**src/rtl/fibonacci_index_decoder.sv**
```systemverilog
// rtl/fibonacci_index_decoder.sv - Fibonacci membership and index search for a 32-bit value
// Regenerates F(k) from F(0) until it matches or passes the captured value.
module fibonacci_index_decoder (
  input  logic        clk,
  input  logic        rst,
  input  logic        start,
  input  logic [31:0] value,
  output logic        busy,
  output logic        done,
  output logic        is_fib,
  output logic [5:0]  n
);

  typedef enum logic [1:0] {IDLE, SEARCH, DONE} state_t;

  state_t      state, state_nx;
  logic [31:0] target, target_nx;
  logic [32:0] a, a_nx;
  logic [32:0] b, b_nx;
  logic [5:0]  k, k_nx;
  logic        is_fib_nx;
  logic [5:0]  n_nx;
  logic [32:0] target_ext;

  assign target_ext = {1'b0, target};

  always_comb begin
    state_nx  = state;
    target_nx = target;
    a_nx      = a;
    b_nx      = b;
    k_nx      = k;
    is_fib_nx = is_fib;
    n_nx      = n;
    case (state)
      IDLE: begin
        if (start) begin
          target_nx = value;
          a_nx      = 33'd0;
          b_nx      = 33'd1;
          k_nx      = 6'd0;
          state_nx  = SEARCH;
        end
      end
      SEARCH: begin
        // F(48) exceeds every 32-bit value, so k never passes 48 here
        if (a == target_ext) begin
          is_fib_nx = 1'b1;
          n_nx      = k;
          state_nx  = DONE;
        end else if (a > target_ext) begin
          is_fib_nx = 1'b0;
          n_nx      = k;
          state_nx  = DONE;
        end else begin
          a_nx = b;
          b_nx = a + b;
          k_nx = k + 6'd1;
        end
      end
      DONE: begin
        state_nx = IDLE;
      end
      default: begin
        state_nx = IDLE;
      end
    endcase
  end

  always_ff @(posedge clk) begin
    if (rst) begin
      state  <= IDLE;
      target <= 32'd0;
      a      <= 33'd0;
      b      <= 33'd0;
      k      <= 6'd0;
      is_fib <= 1'b0;
      n      <= 6'd0;
    end else begin
      state  <= state_nx;
      target <= target_nx;
      a      <= a_nx;
      b      <= b_nx;
      k      <= k_nx;
      is_fib <= is_fib_nx;
      n      <= n_nx;
    end
  end

  // Both decode the state register directly, so they cannot overlap
  assign busy = (state == SEARCH);
  assign done = (state == DONE);

endmodule
```
**config.mk**
```make
export PLATFORM = asap7
export DESIGN_NAME = fibonacci_index_decoder
export DESIGN_NICKNAME = d
export VERILOG_FILES = /design/src/rtl/fibonacci_index_decoder.sv
export SDC_FILE = /design/constraint.sdc
export NUM_CORES = 1
export LEC_CHECK = 0
export CORE_MARGIN = 1
export CORE_UTILIZATION = 50
export CORNER = BC
export CTS_CLUSTER_SIZE = 40
export DETAILED_ROUTE_END_ITERATION = 10
export DONT_BUFFER_PORTS = 1
export GPL_TIMING_DRIVEN = 0
export PLACE_DENSITY = 0.68
export SKIP_CTS_REPAIR_TIMING = 1
export SLEW_MARGIN = 15
export SYNTH_ARGS = -nofsm -noshare
export SYNTH_HDL_FRONTEND = slang
export SYNTH_SLANG_ARGS = --single-unit
```
**constraint.sdc**
```tcl
# times in ps, capacitances in fF
create_clock -name clk -period 480 [get_ports clk]
set_input_delay 48 -clock clk [delete_from_list [all_inputs] [get_ports clk]]
set_output_delay 48 -clock clk [all_outputs]
set_load 1 [all_outputs]
```
**asap7_excerpts/config.mk**
```make
# From asap7/config.mk (excerpt)
# A value set with ?= is a default, which the design's own settings replace.
export DONT_USE_CELLS          = *x1p*_ASAP7* *xp*_ASAP7*
export DONT_USE_CELLS          += SDF* ICG*
export IO_PLACER_H             ?= M4
export IO_PLACER_V             ?= M5
export PLACE_DENSITY ?= 0.60
export MIN_ROUTING_LAYER       ?= M2
export MIN_CLK_ROUTING_LAYER   ?= M4
export MAX_ROUTING_LAYER       ?= M7
```
**asap7_excerpts/tech.lef**
```lef
# From asap7/lef/asap7_tech_1x_201209.lef (excerpt)
LAYER M1
  TYPE ROUTING ;
  DIRECTION VERTICAL ;
  PITCH 0.036 ;
  WIDTH 0.018 ;
END M1
LAYER M2
  TYPE ROUTING ;
  DIRECTION HORIZONTAL ;
  WIDTH 0.018 ;
  PITCH 0.045 0.036 ;
END M2
LAYER M3
  TYPE ROUTING ;
  DIRECTION VERTICAL ;
  PITCH 0.036 ;
  WIDTH 0.018 ;
END M3
LAYER M4
  TYPE ROUTING ;
  DIRECTION HORIZONTAL ;
  PITCH 0.048 ;
  WIDTH 0.024 ;
END M4
LAYER M5
  TYPE ROUTING ;
  DIRECTION VERTICAL ;
  PITCH 0.048 ;
  WIDTH 0.024 ;
END M5
LAYER M6
  TYPE ROUTING ;
  DIRECTION HORIZONTAL ;
  PITCH 0.064 ;
  WIDTH 0.032 ;
END M6
LAYER M7
  TYPE ROUTING ;
  DIRECTION VERTICAL ;
  PITCH 0.064 ;
  WIDTH 0.032 ;
  TYPE ROUTING ;
  DIRECTION VERTICAL ;
END M7
# From asap7/lef/asap7sc7p5t_28_R_1x_220121a.lef (excerpt)
SITE asap7sc7p5t
  CLASS CORE ;
  SIZE 0.054 BY 0.270 ;
END asap7sc7p5t
```
**asap7_excerpts/setRC.tcl**
```tcl
# From asap7/setRC.tcl (excerpt)
# Resistance in kohm and capacitance in fF, per um of wire. Final timing uses extracted values instead.
set_layer_rc -layer M2 -resistance 4.62311E-02 -capacitance 1.84542E-01
set_layer_rc -layer M3 -resistance 3.63251E-02 -capacitance 1.53955E-01
set_layer_rc -layer M4 -resistance 2.03083E-02 -capacitance 1.89434E-01
set_layer_rc -layer M5 -resistance 1.93005E-02 -capacitance 1.71593E-01
set_layer_rc -layer M6 -resistance 1.18619E-02 -capacitance 1.76146E-01
set_layer_rc -layer M7 -resistance 1.25311E-02 -capacitance 1.47030E-01
set_wire_rc -signal -resistance 3.23151E-02 -capacitance 1.73323E-01
set_wire_rc -clock -resistance 5.13971E-02 -capacitance 1.44549E-01
```
**asap7_excerpts/cells.lib**
```liberty
/* An excerpt, not the whole library; the values are those that the flow read. Cells: for some kinds
   of gate, the type with the most total area after synthesis. It also covers part of the worst
   setup path after synthesis. Some of that path's arcs have their delay table, in full. The other
   tables are samples, cut to their first index points. All files have the units and conditions of
   the first. Everything else is left out. */
/* asap7/lib/NLDM/asap7sc7p5t_INVBUF_RVT_FF_nldm_220122.lib.gz */
library (asap7sc7p5t_INVBUF_RVT_FF_nldm_211120) {
  delay_model : table_lookup;
  capacitive_load_unit (1,ff);
  leakage_power_unit : "1pW";
  time_unit : "1ps";
  voltage_unit : "1V";
  nom_temperature : 0;
  nom_voltage : 0.77;
  operating_conditions (PVT_0P77V_0C) {
    process : 1;
    temperature : 0;
    voltage : 0.77;
  }
  lu_table_template (delay_template_7x7_x1) {
    variable_1 : input_net_transition;
    variable_2 : total_output_net_capacitance;
  }
  cell (BUFx3_ASAP7_75t_R) {
    area : 0.08748;
    pin (Y) {
      direction : output;
      function : "A";
      timing () {
        related_pin : "A";
        timing_sense : positive_unate;
        timing_type : combinational;
        cell_rise (delay_template_7x7_x1) {
          index_1 ("5, 10, 20, 40, 80, 160, 320");
          index_2 ("1.44, 2.88, 5.76, 11.52, 23.04, 46.08, 92.16");
          values ( \
            "11.5991, 13.2707, 16.1685, 21.4832, 31.7658, 52.1587, 92.8633", \
            "13.1278, 14.7776, 17.6644, 22.9715, 33.2555, 53.6453, 94.3518", \
            "15.8255, 17.495, 20.3944, 25.6585, 35.9459, 56.3511, 97.0527", \
            "19.397, 21.1285, 24.0605, 29.4169, 39.6587, 60.0748, 100.767", \
            "24.01, 25.8579, 28.8689, 34.2457, 44.549, 64.9698, 105.804", \
            "29.7434, 31.8028, 35.0564, 40.4207, 50.6544, 71.1613, 111.883", \
            "36.184, 38.5544, 42.1955, 48.0169, 58.3653, 78.6883, 119.356" \
          );
        }
      }
    }
    pin (A) {
      direction : input;
      capacitance : 0.693513;
    }
  }
}
/* asap7/lib/NLDM/asap7sc7p5t_OA_RVT_FF_nldm_211120.lib.gz */
library (asap7sc7p5t_OA_RVT_FF_nldm_211120) {
  cell (OA211x2_ASAP7_75t_R) {
    area : 0.11664;
    leakage_power () {
      value : 109.87;
    }
    pin (Y) {
      direction : output;
      function : "(A1 * B * C) + (A2 * B * C)";
    }
    pin (A1) {
      direction : input;
      capacitance : 0.541166;
    }
    pin (A2) {
      direction : input;
      capacitance : 0.570419;
    }
    pin (B) {
      direction : input;
      capacitance : 0.437017;
    }
    pin (C) {
      direction : input;
      capacitance : 0.447261;
    }
  }
}
/* asap7/lib/NLDM/asap7sc7p5t_SIMPLE_RVT_FF_nldm_211120.lib.gz */
library (asap7sc7p5t_SIMPLE_RVT_FF_nldm_250407) {
  lu_table_template (delay_template_7x7) {
    variable_1 : input_net_transition;
    variable_2 : total_output_net_capacitance;
  }
  cell (AND3x1_ASAP7_75t_R) {
    area : 0.08748;
    pin (Y) {
      direction : output;
      function : "(A * B * C)";
      timing () {
        related_pin : "B";
        timing_sense : positive_unate;
        timing_type : combinational;
        cell_rise (delay_template_7x7) {
          index_1 ("5, 10, 20, 40, 80, 160, 320");
          index_2 ("0.72, 1.44, 2.88, 5.76, 11.52, 23.04, 46.08");
          values ( \
            "16.7725, 19.377, 23.8259, 31.8249, 47.072, 77.2787, 137.556", \
            "17.7186, 20.3156, 24.7689, 32.771, 48.0234, 78.2219, 138.515", \
            "19.5793, 22.1907, 26.653, 34.652, 49.9277, 80.1295, 140.418", \
            "22.2795, 24.9614, 29.5257, 37.6974, 53.023, 83.2383, 143.532", \
            "26.2325, 28.9676, 33.5729, 41.7565, 57.2065, 87.5833, 147.897", \
            "31.7725, 34.6854, 39.4779, 47.7063, 63.1082, 93.4879, 153.993", \
            "39.2848, 42.629, 47.7858, 56.3258, 71.9671, 102.407, 162.912" \
          );
        }
      }
    }
    pin (A) {
      direction : input;
      capacitance : 0.653322;
    }
    pin (B) {
      direction : input;
      capacitance : 0.612447;
    }
    pin (C) {
      direction : input;
      capacitance : 0.645417;
    }
  }
  cell (XNOR2x2_ASAP7_75t_R) {
    area : 0.16038;
    cell_leakage_power : 154.365;
    leakage_power () {
      value : 154.365;
    }
    pin (Y) {
      direction : output;
      function : "(A * B) + (!A * !B)";
    }
    pin (A) {
      direction : input;
      capacitance : 1.08224;
    }
    pin (B) {
      direction : input;
      capacitance : 1.01434;
    }
  }
}
/* asap7/lib/NLDM/asap7sc7p5t_SEQ_RVT_FF_nldm_220123.lib */
library (asap7sc7p5t_SEQ_RVT_FF_nldm_220123) {
  power_lut_template (passive_power_template_7x1) {
    variable_1 : input_transition_time;
  }
  cell (DFFHQNx1_ASAP7_75t_R) {
    area : 0.2916;
    leakage_power () {
      value : 150.698;
    }
    pin (QN) {
      direction : output;
      function : "IQN";
    }
    pin (CLK) {
      direction : input;
      capacitance : 0.52201;
      internal_power () {
        when : "(!D * !QN)";
        fall_power (passive_power_template_7x1) {
          index_1 ("5, 10");
          values ( \
            "0.729938, 0.724046" \
          );
        }
      }
    }
    pin (D) {
      direction : input;
      capacitance : 0.62135;
    }
    ff (IQN,IQNN) {
      clocked_on : "CLK";
      next_state : "!D";
    }
  }
}
```
Cells and area after synthesis, for the excerpt's cell types --
Cells by type:
- DFFHQNx1 | number 113, area of all instances 32.951 um2
- OA211x2 | number 63, area of all instances 7.348 um2
- XNOR2x2 | number 45, area of all instances 7.217 um2
- AND3x1 | number 23, area of all instances 2.012 um2
- BUFx3 | number 13, area of all instances 1.137 um2
- types not in the excerpt (38) | number 639, area of all instances 64.458 um2
- total | number 896, area of all instances 115.124 um2

Slew, load and delay along the worst setup path after synthesis --
OpenSTA, ideal clock, no wires.
Start of the path: kind reg-to-reg, clock arrival at the launching flip-flop 0.0 ps
Arcs:
- DFFHQNx1 | pins CLK->QN, transitions rise->fall, slew at the input 0.0 ps, output load 5.68 fF, arc delay 48.6 ps, output arrival 48.6 ps
- XNOR2x1 | pins A->Y, transitions fall->fall, slew at the input 37.8 ps, output load 0.44 fF, arc delay 20.0 ps, output arrival 68.7 ps
- OA211x2 | pins C->Y, transitions fall->fall, slew at the input 10.3 ps, output load 1.00 fF, arc delay 27.9 ps, output arrival 96.5 ps
- OA211x2 | pins B->Y, transitions fall->fall, slew at the input 10.1 ps, output load 2.34 fF, arc delay 29.0 ps, output arrival 125.5 ps
- AND5x1 | pins B->Y, transitions fall->fall, slew at the input 13.6 ps, output load 1.10 fF, arc delay 18.3 ps, output arrival 143.9 ps
- OR5x1 | pins B->Y, transitions fall->fall, slew at the input 8.8 ps, output load 1.66 fF, arc delay 32.3 ps, output arrival 176.2 ps
- NOR2x1 | pins A->Y, transitions fall->rise, slew at the input 16.5 ps, output load 3.06 fF, arc delay 15.8 ps, output arrival 192.0 ps
- AND4x1 | pins D->Y, transitions rise->rise, slew at the input 21.8 ps, output load 0.69 fF, arc delay 23.2 ps, output arrival 215.2 ps
- BUFx3 | pins A->Y, transitions rise->rise, slew at the input 10.4 ps, output load 6.16 fF, arc delay 18.1 ps, output arrival 233.3 ps
- BUFx3 | pins A->Y, transitions rise->rise, slew at the input 15.5 ps, output load 5.23 fF, arc delay 18.6 ps, output arrival 252.0 ps
- AND3x1 | pins B->Y, transitions rise->rise, slew at the input 13.8 ps, output load 0.63 fF, arc delay 18.1 ps, output arrival 270.1 ps
- AO21x2 | pins B->Y, transitions rise->rise, slew at the input 9.2 ps, output load 0.62 fF, arc delay 11.9 ps, output arrival 281.9 ps
End of the path: data arrival time 281.9 ps, required time 465.0 ps, slack 183.1 ps

==> summary.txt <==
Global route
  • Vias in the first global route: 7097
  • Largest net degree at the start of global routing: 17
  • Total congestion overflow: 0
  • All-Layer GR Usage: 0.0987
  • First-pass GRT wire length: 3710 um

Critical path
  • Worst path slowest cell: DFFHQNx1
  • Max stage delay on crit path: 53 ps
  • Crit path max-delay family: compound AO/OA/AOI/OAI gates
  • WS Path Type: reg -> reg
  • Worst path buffer plus inverter count: 0
  • Data arrival, critical path: 373 ps
  • Worst-path maximum fanout: 6
  • Critical-path cell list: NOR2x1 > FAx1 > MAJx2 > MAJx2 > OR3x1 > AO21x1 > AO21x1 > OA211x2 > XNOR2x2 > OR3x1 > OAI22x1
  • Critical Path RT: 530 ps
  • Startpoint types: flip-flop
  • CP endpoint kind: flip-flop

Timing
  • Setup-failing EPs final: 0
  • Clock period minus worst slack: 323 ps
  • Fin Clk Skew: ~5.6 ps
  • Slew @ Worst Pin: 57.6 ps
  • Slew HR: 0.820
  • RSZ-0062 raised after global routing: false
  • Slew Limit Fails: 0
  • Hold Violations, Final: 0
  • Fmax: about 3.1 GHz
  • Setup TNS: 0 ps
  • Tcrit/Tclk final: 0.673

Cells and area
  • Layout cell share with drive strength beyond 1: 0.470
  • Most frequent cells in the layout: DFFHQNx1, INVx1, BUFx2, OA211x2, NAND2x1
  • Filler cells: 1173
  • Final cell utilization of the core: 0.567
  • Ant diodes: 0
  • Area delta synth->final: 10.6%
  • # nets final: 981
  • Leading cell type in the layout, fill and taps excluded: DFFHQNx1

Yosys
  • Synthesized instance count: 896
  • Synth async-reset ratio: 0
  • Synth area leader: DFFHQNx1
  • Yosys reg bits: approximately 110
  • Synth unique cells: 43
  • Share of the synthesized area in the top cell type: 0.286
  • Synth area leaders: DFFHQNx1, OA211x2, XNOR2x2, NAND2x1, XOR2x2
  • Prevailing post-synth register cell: DFFHQNx1
  • Post-synthesis sequential area ratio: 0.286
  • Post-synth net total: 932
  • Synth warn: 1
  • Area of the mapped netlist: 115 um^2
  • Synthesized area per cell: 0.128 um^2

Power
  • Tot Pwr: 1.05 mW
  • Power Dens Cells: a little over 8000 nW/um^2
  • Maximum vdd drop: between 3 and 4 mV
  • Leak Pwr: 89.5 nW

CTS
  • CTS tree: built
  • Total CTS buffers: 17
  • Clock Latency Late Sink: 64 ps
  • H-tree depth: 4
  • CTS Sinks: 113
  • Root buffer cell: BUFx4
  • Clk slew on worst S/H paths: 13 ps
  • CTS Buffer Depth: 2

Detailed routing
  • Drt via density: 7.74
  • WL final: around 2400 um
  • Vias: 8268
  • Antenna Violating Nets Remaining: 0
  • Initial DRC count: 197
  • Pre-Repair DR Iteration Count: 4
  • Number of remaining DRC errors: 0
  • WL/cell: 2.28 um

Place
  • Port Buffers: 0
  • Detailed placement HPWL: 1850 um
  • GP Congestion: 0.598

Job
  • Number of max-cap violations: 0

Floorplan
  • Core Footprint: 225 um^2
  • Die area: slightly below 300 um^2
  • Die Ht: approximately 17 um
  • I/O pin cnt: 44
  • Die width: 17.2 um
  • Initial core utilization: 0.513
  • FP Rows: 55

Run status
  • Status: finished clean

Hold path
  • Min-Delay Path Class: in -> reg
final timing paths:
check	start	end	slack (ps)	cells past startpoint
setup / recovery	a[0]	b[14]	157	11
hold / removal	value[6]	target[6]	4	2
setup reg to reg	a[0]	b[14]	157	11
hold reg to reg	b[0]	a[0]	43	1
synth_stat cells (all sizes together), types with 3 or more instances:
library cell  instances
AND2                 48
AND3                 23
AND4                 16
AO21                 28
AO22                  5
AO221                 8
AO31                  3
AO32                 17
AOI21                24
AOI22                 6
AOI221                4
BUF                  66
DFFHQN              113
INV                  89
MAJ                  35
NAND2                61
NAND3                 4
NOR2                 15
NOR3                  3
OA21                 35
OA211                63
OA31                  4
OAI21                19
OAI22                28
OR2                  45
OR3                  34
OR4                   5
OR5                   4
XNOR2                49
XOR2                 29
final cells by class:
class                           instances  area (um^2)  area share
Inverter                               89         3.89      0.0306
Tap cell                              110         3.21      0.0252
Buffer                                 66         5.61      0.0441
Timing Repair Buffer                   30         2.19      0.0172
Clock buffer                           21         5.12      0.0402
Multi-Input combinational cell        628         72.7       0.571
Clock inverter                         11         1.65      0.0129
Sequential cell                       113         33.0       0.259
flip-flops by register name (all words and copies together), names as in the netlist:
name,flops
a,33
b,33
target,32
k,6
n,6
state,2
is_fib,1
metal layers:
| metal | track usage | vias to the layer above | routed length [um] |
|---|---|---|---|
| M6 | 0 | 0 | 0 |
| M3 | 0.197 | 367 | 1200 |
| M1 | - | 3231 | - |
| M5 | 0.0239 | 0 | 52 |
| M7 | 0 | - | 0 |
| M2 | 0.235 | 4611 | 1000 |
| M4 | 0.0235 | 59 | 188 |
metrics by stage:
stage,instances,instance area (um^2),setup WS [ps],hold WS [ps]
floorplan,896,115,183,40.6
finish,1068,127,157,3.97
detailed placement,1006,118,157,42.3
global placement,1006,118,159,42.2
CTS,1038,125,159,-10.1
global route,1068,127,149,0.199
cell families (layout without fill, tap and decap cells):
kind of cell / Yosys count / count (layout) / share of synthesized area
AOI/OAI and AO/OA: 254 / 254 / 0.274
and+or+nand+nor: 260 / 260 / 0.206
buffers and inverters: 155 / 217 / 0.0826
adders and majority gates: 36 / 36 / 0.0417
xor gates and xnor gates: 78 / 78 / 0.109
DFF: 113 / 113 / 0.286
report_power, final:
group | internal [mW] | switching, mW | total, mW | leakage, nW
registers | 0.373 | 0.0146 | 0.387 | 18.5
clock network | 0.327 | 0.196 | 0.523 | 6.04
logic | 0.0644 | 0.0720 | 0.136 | 65.0
Note: power is estimated with default switching activity, not from simulation.
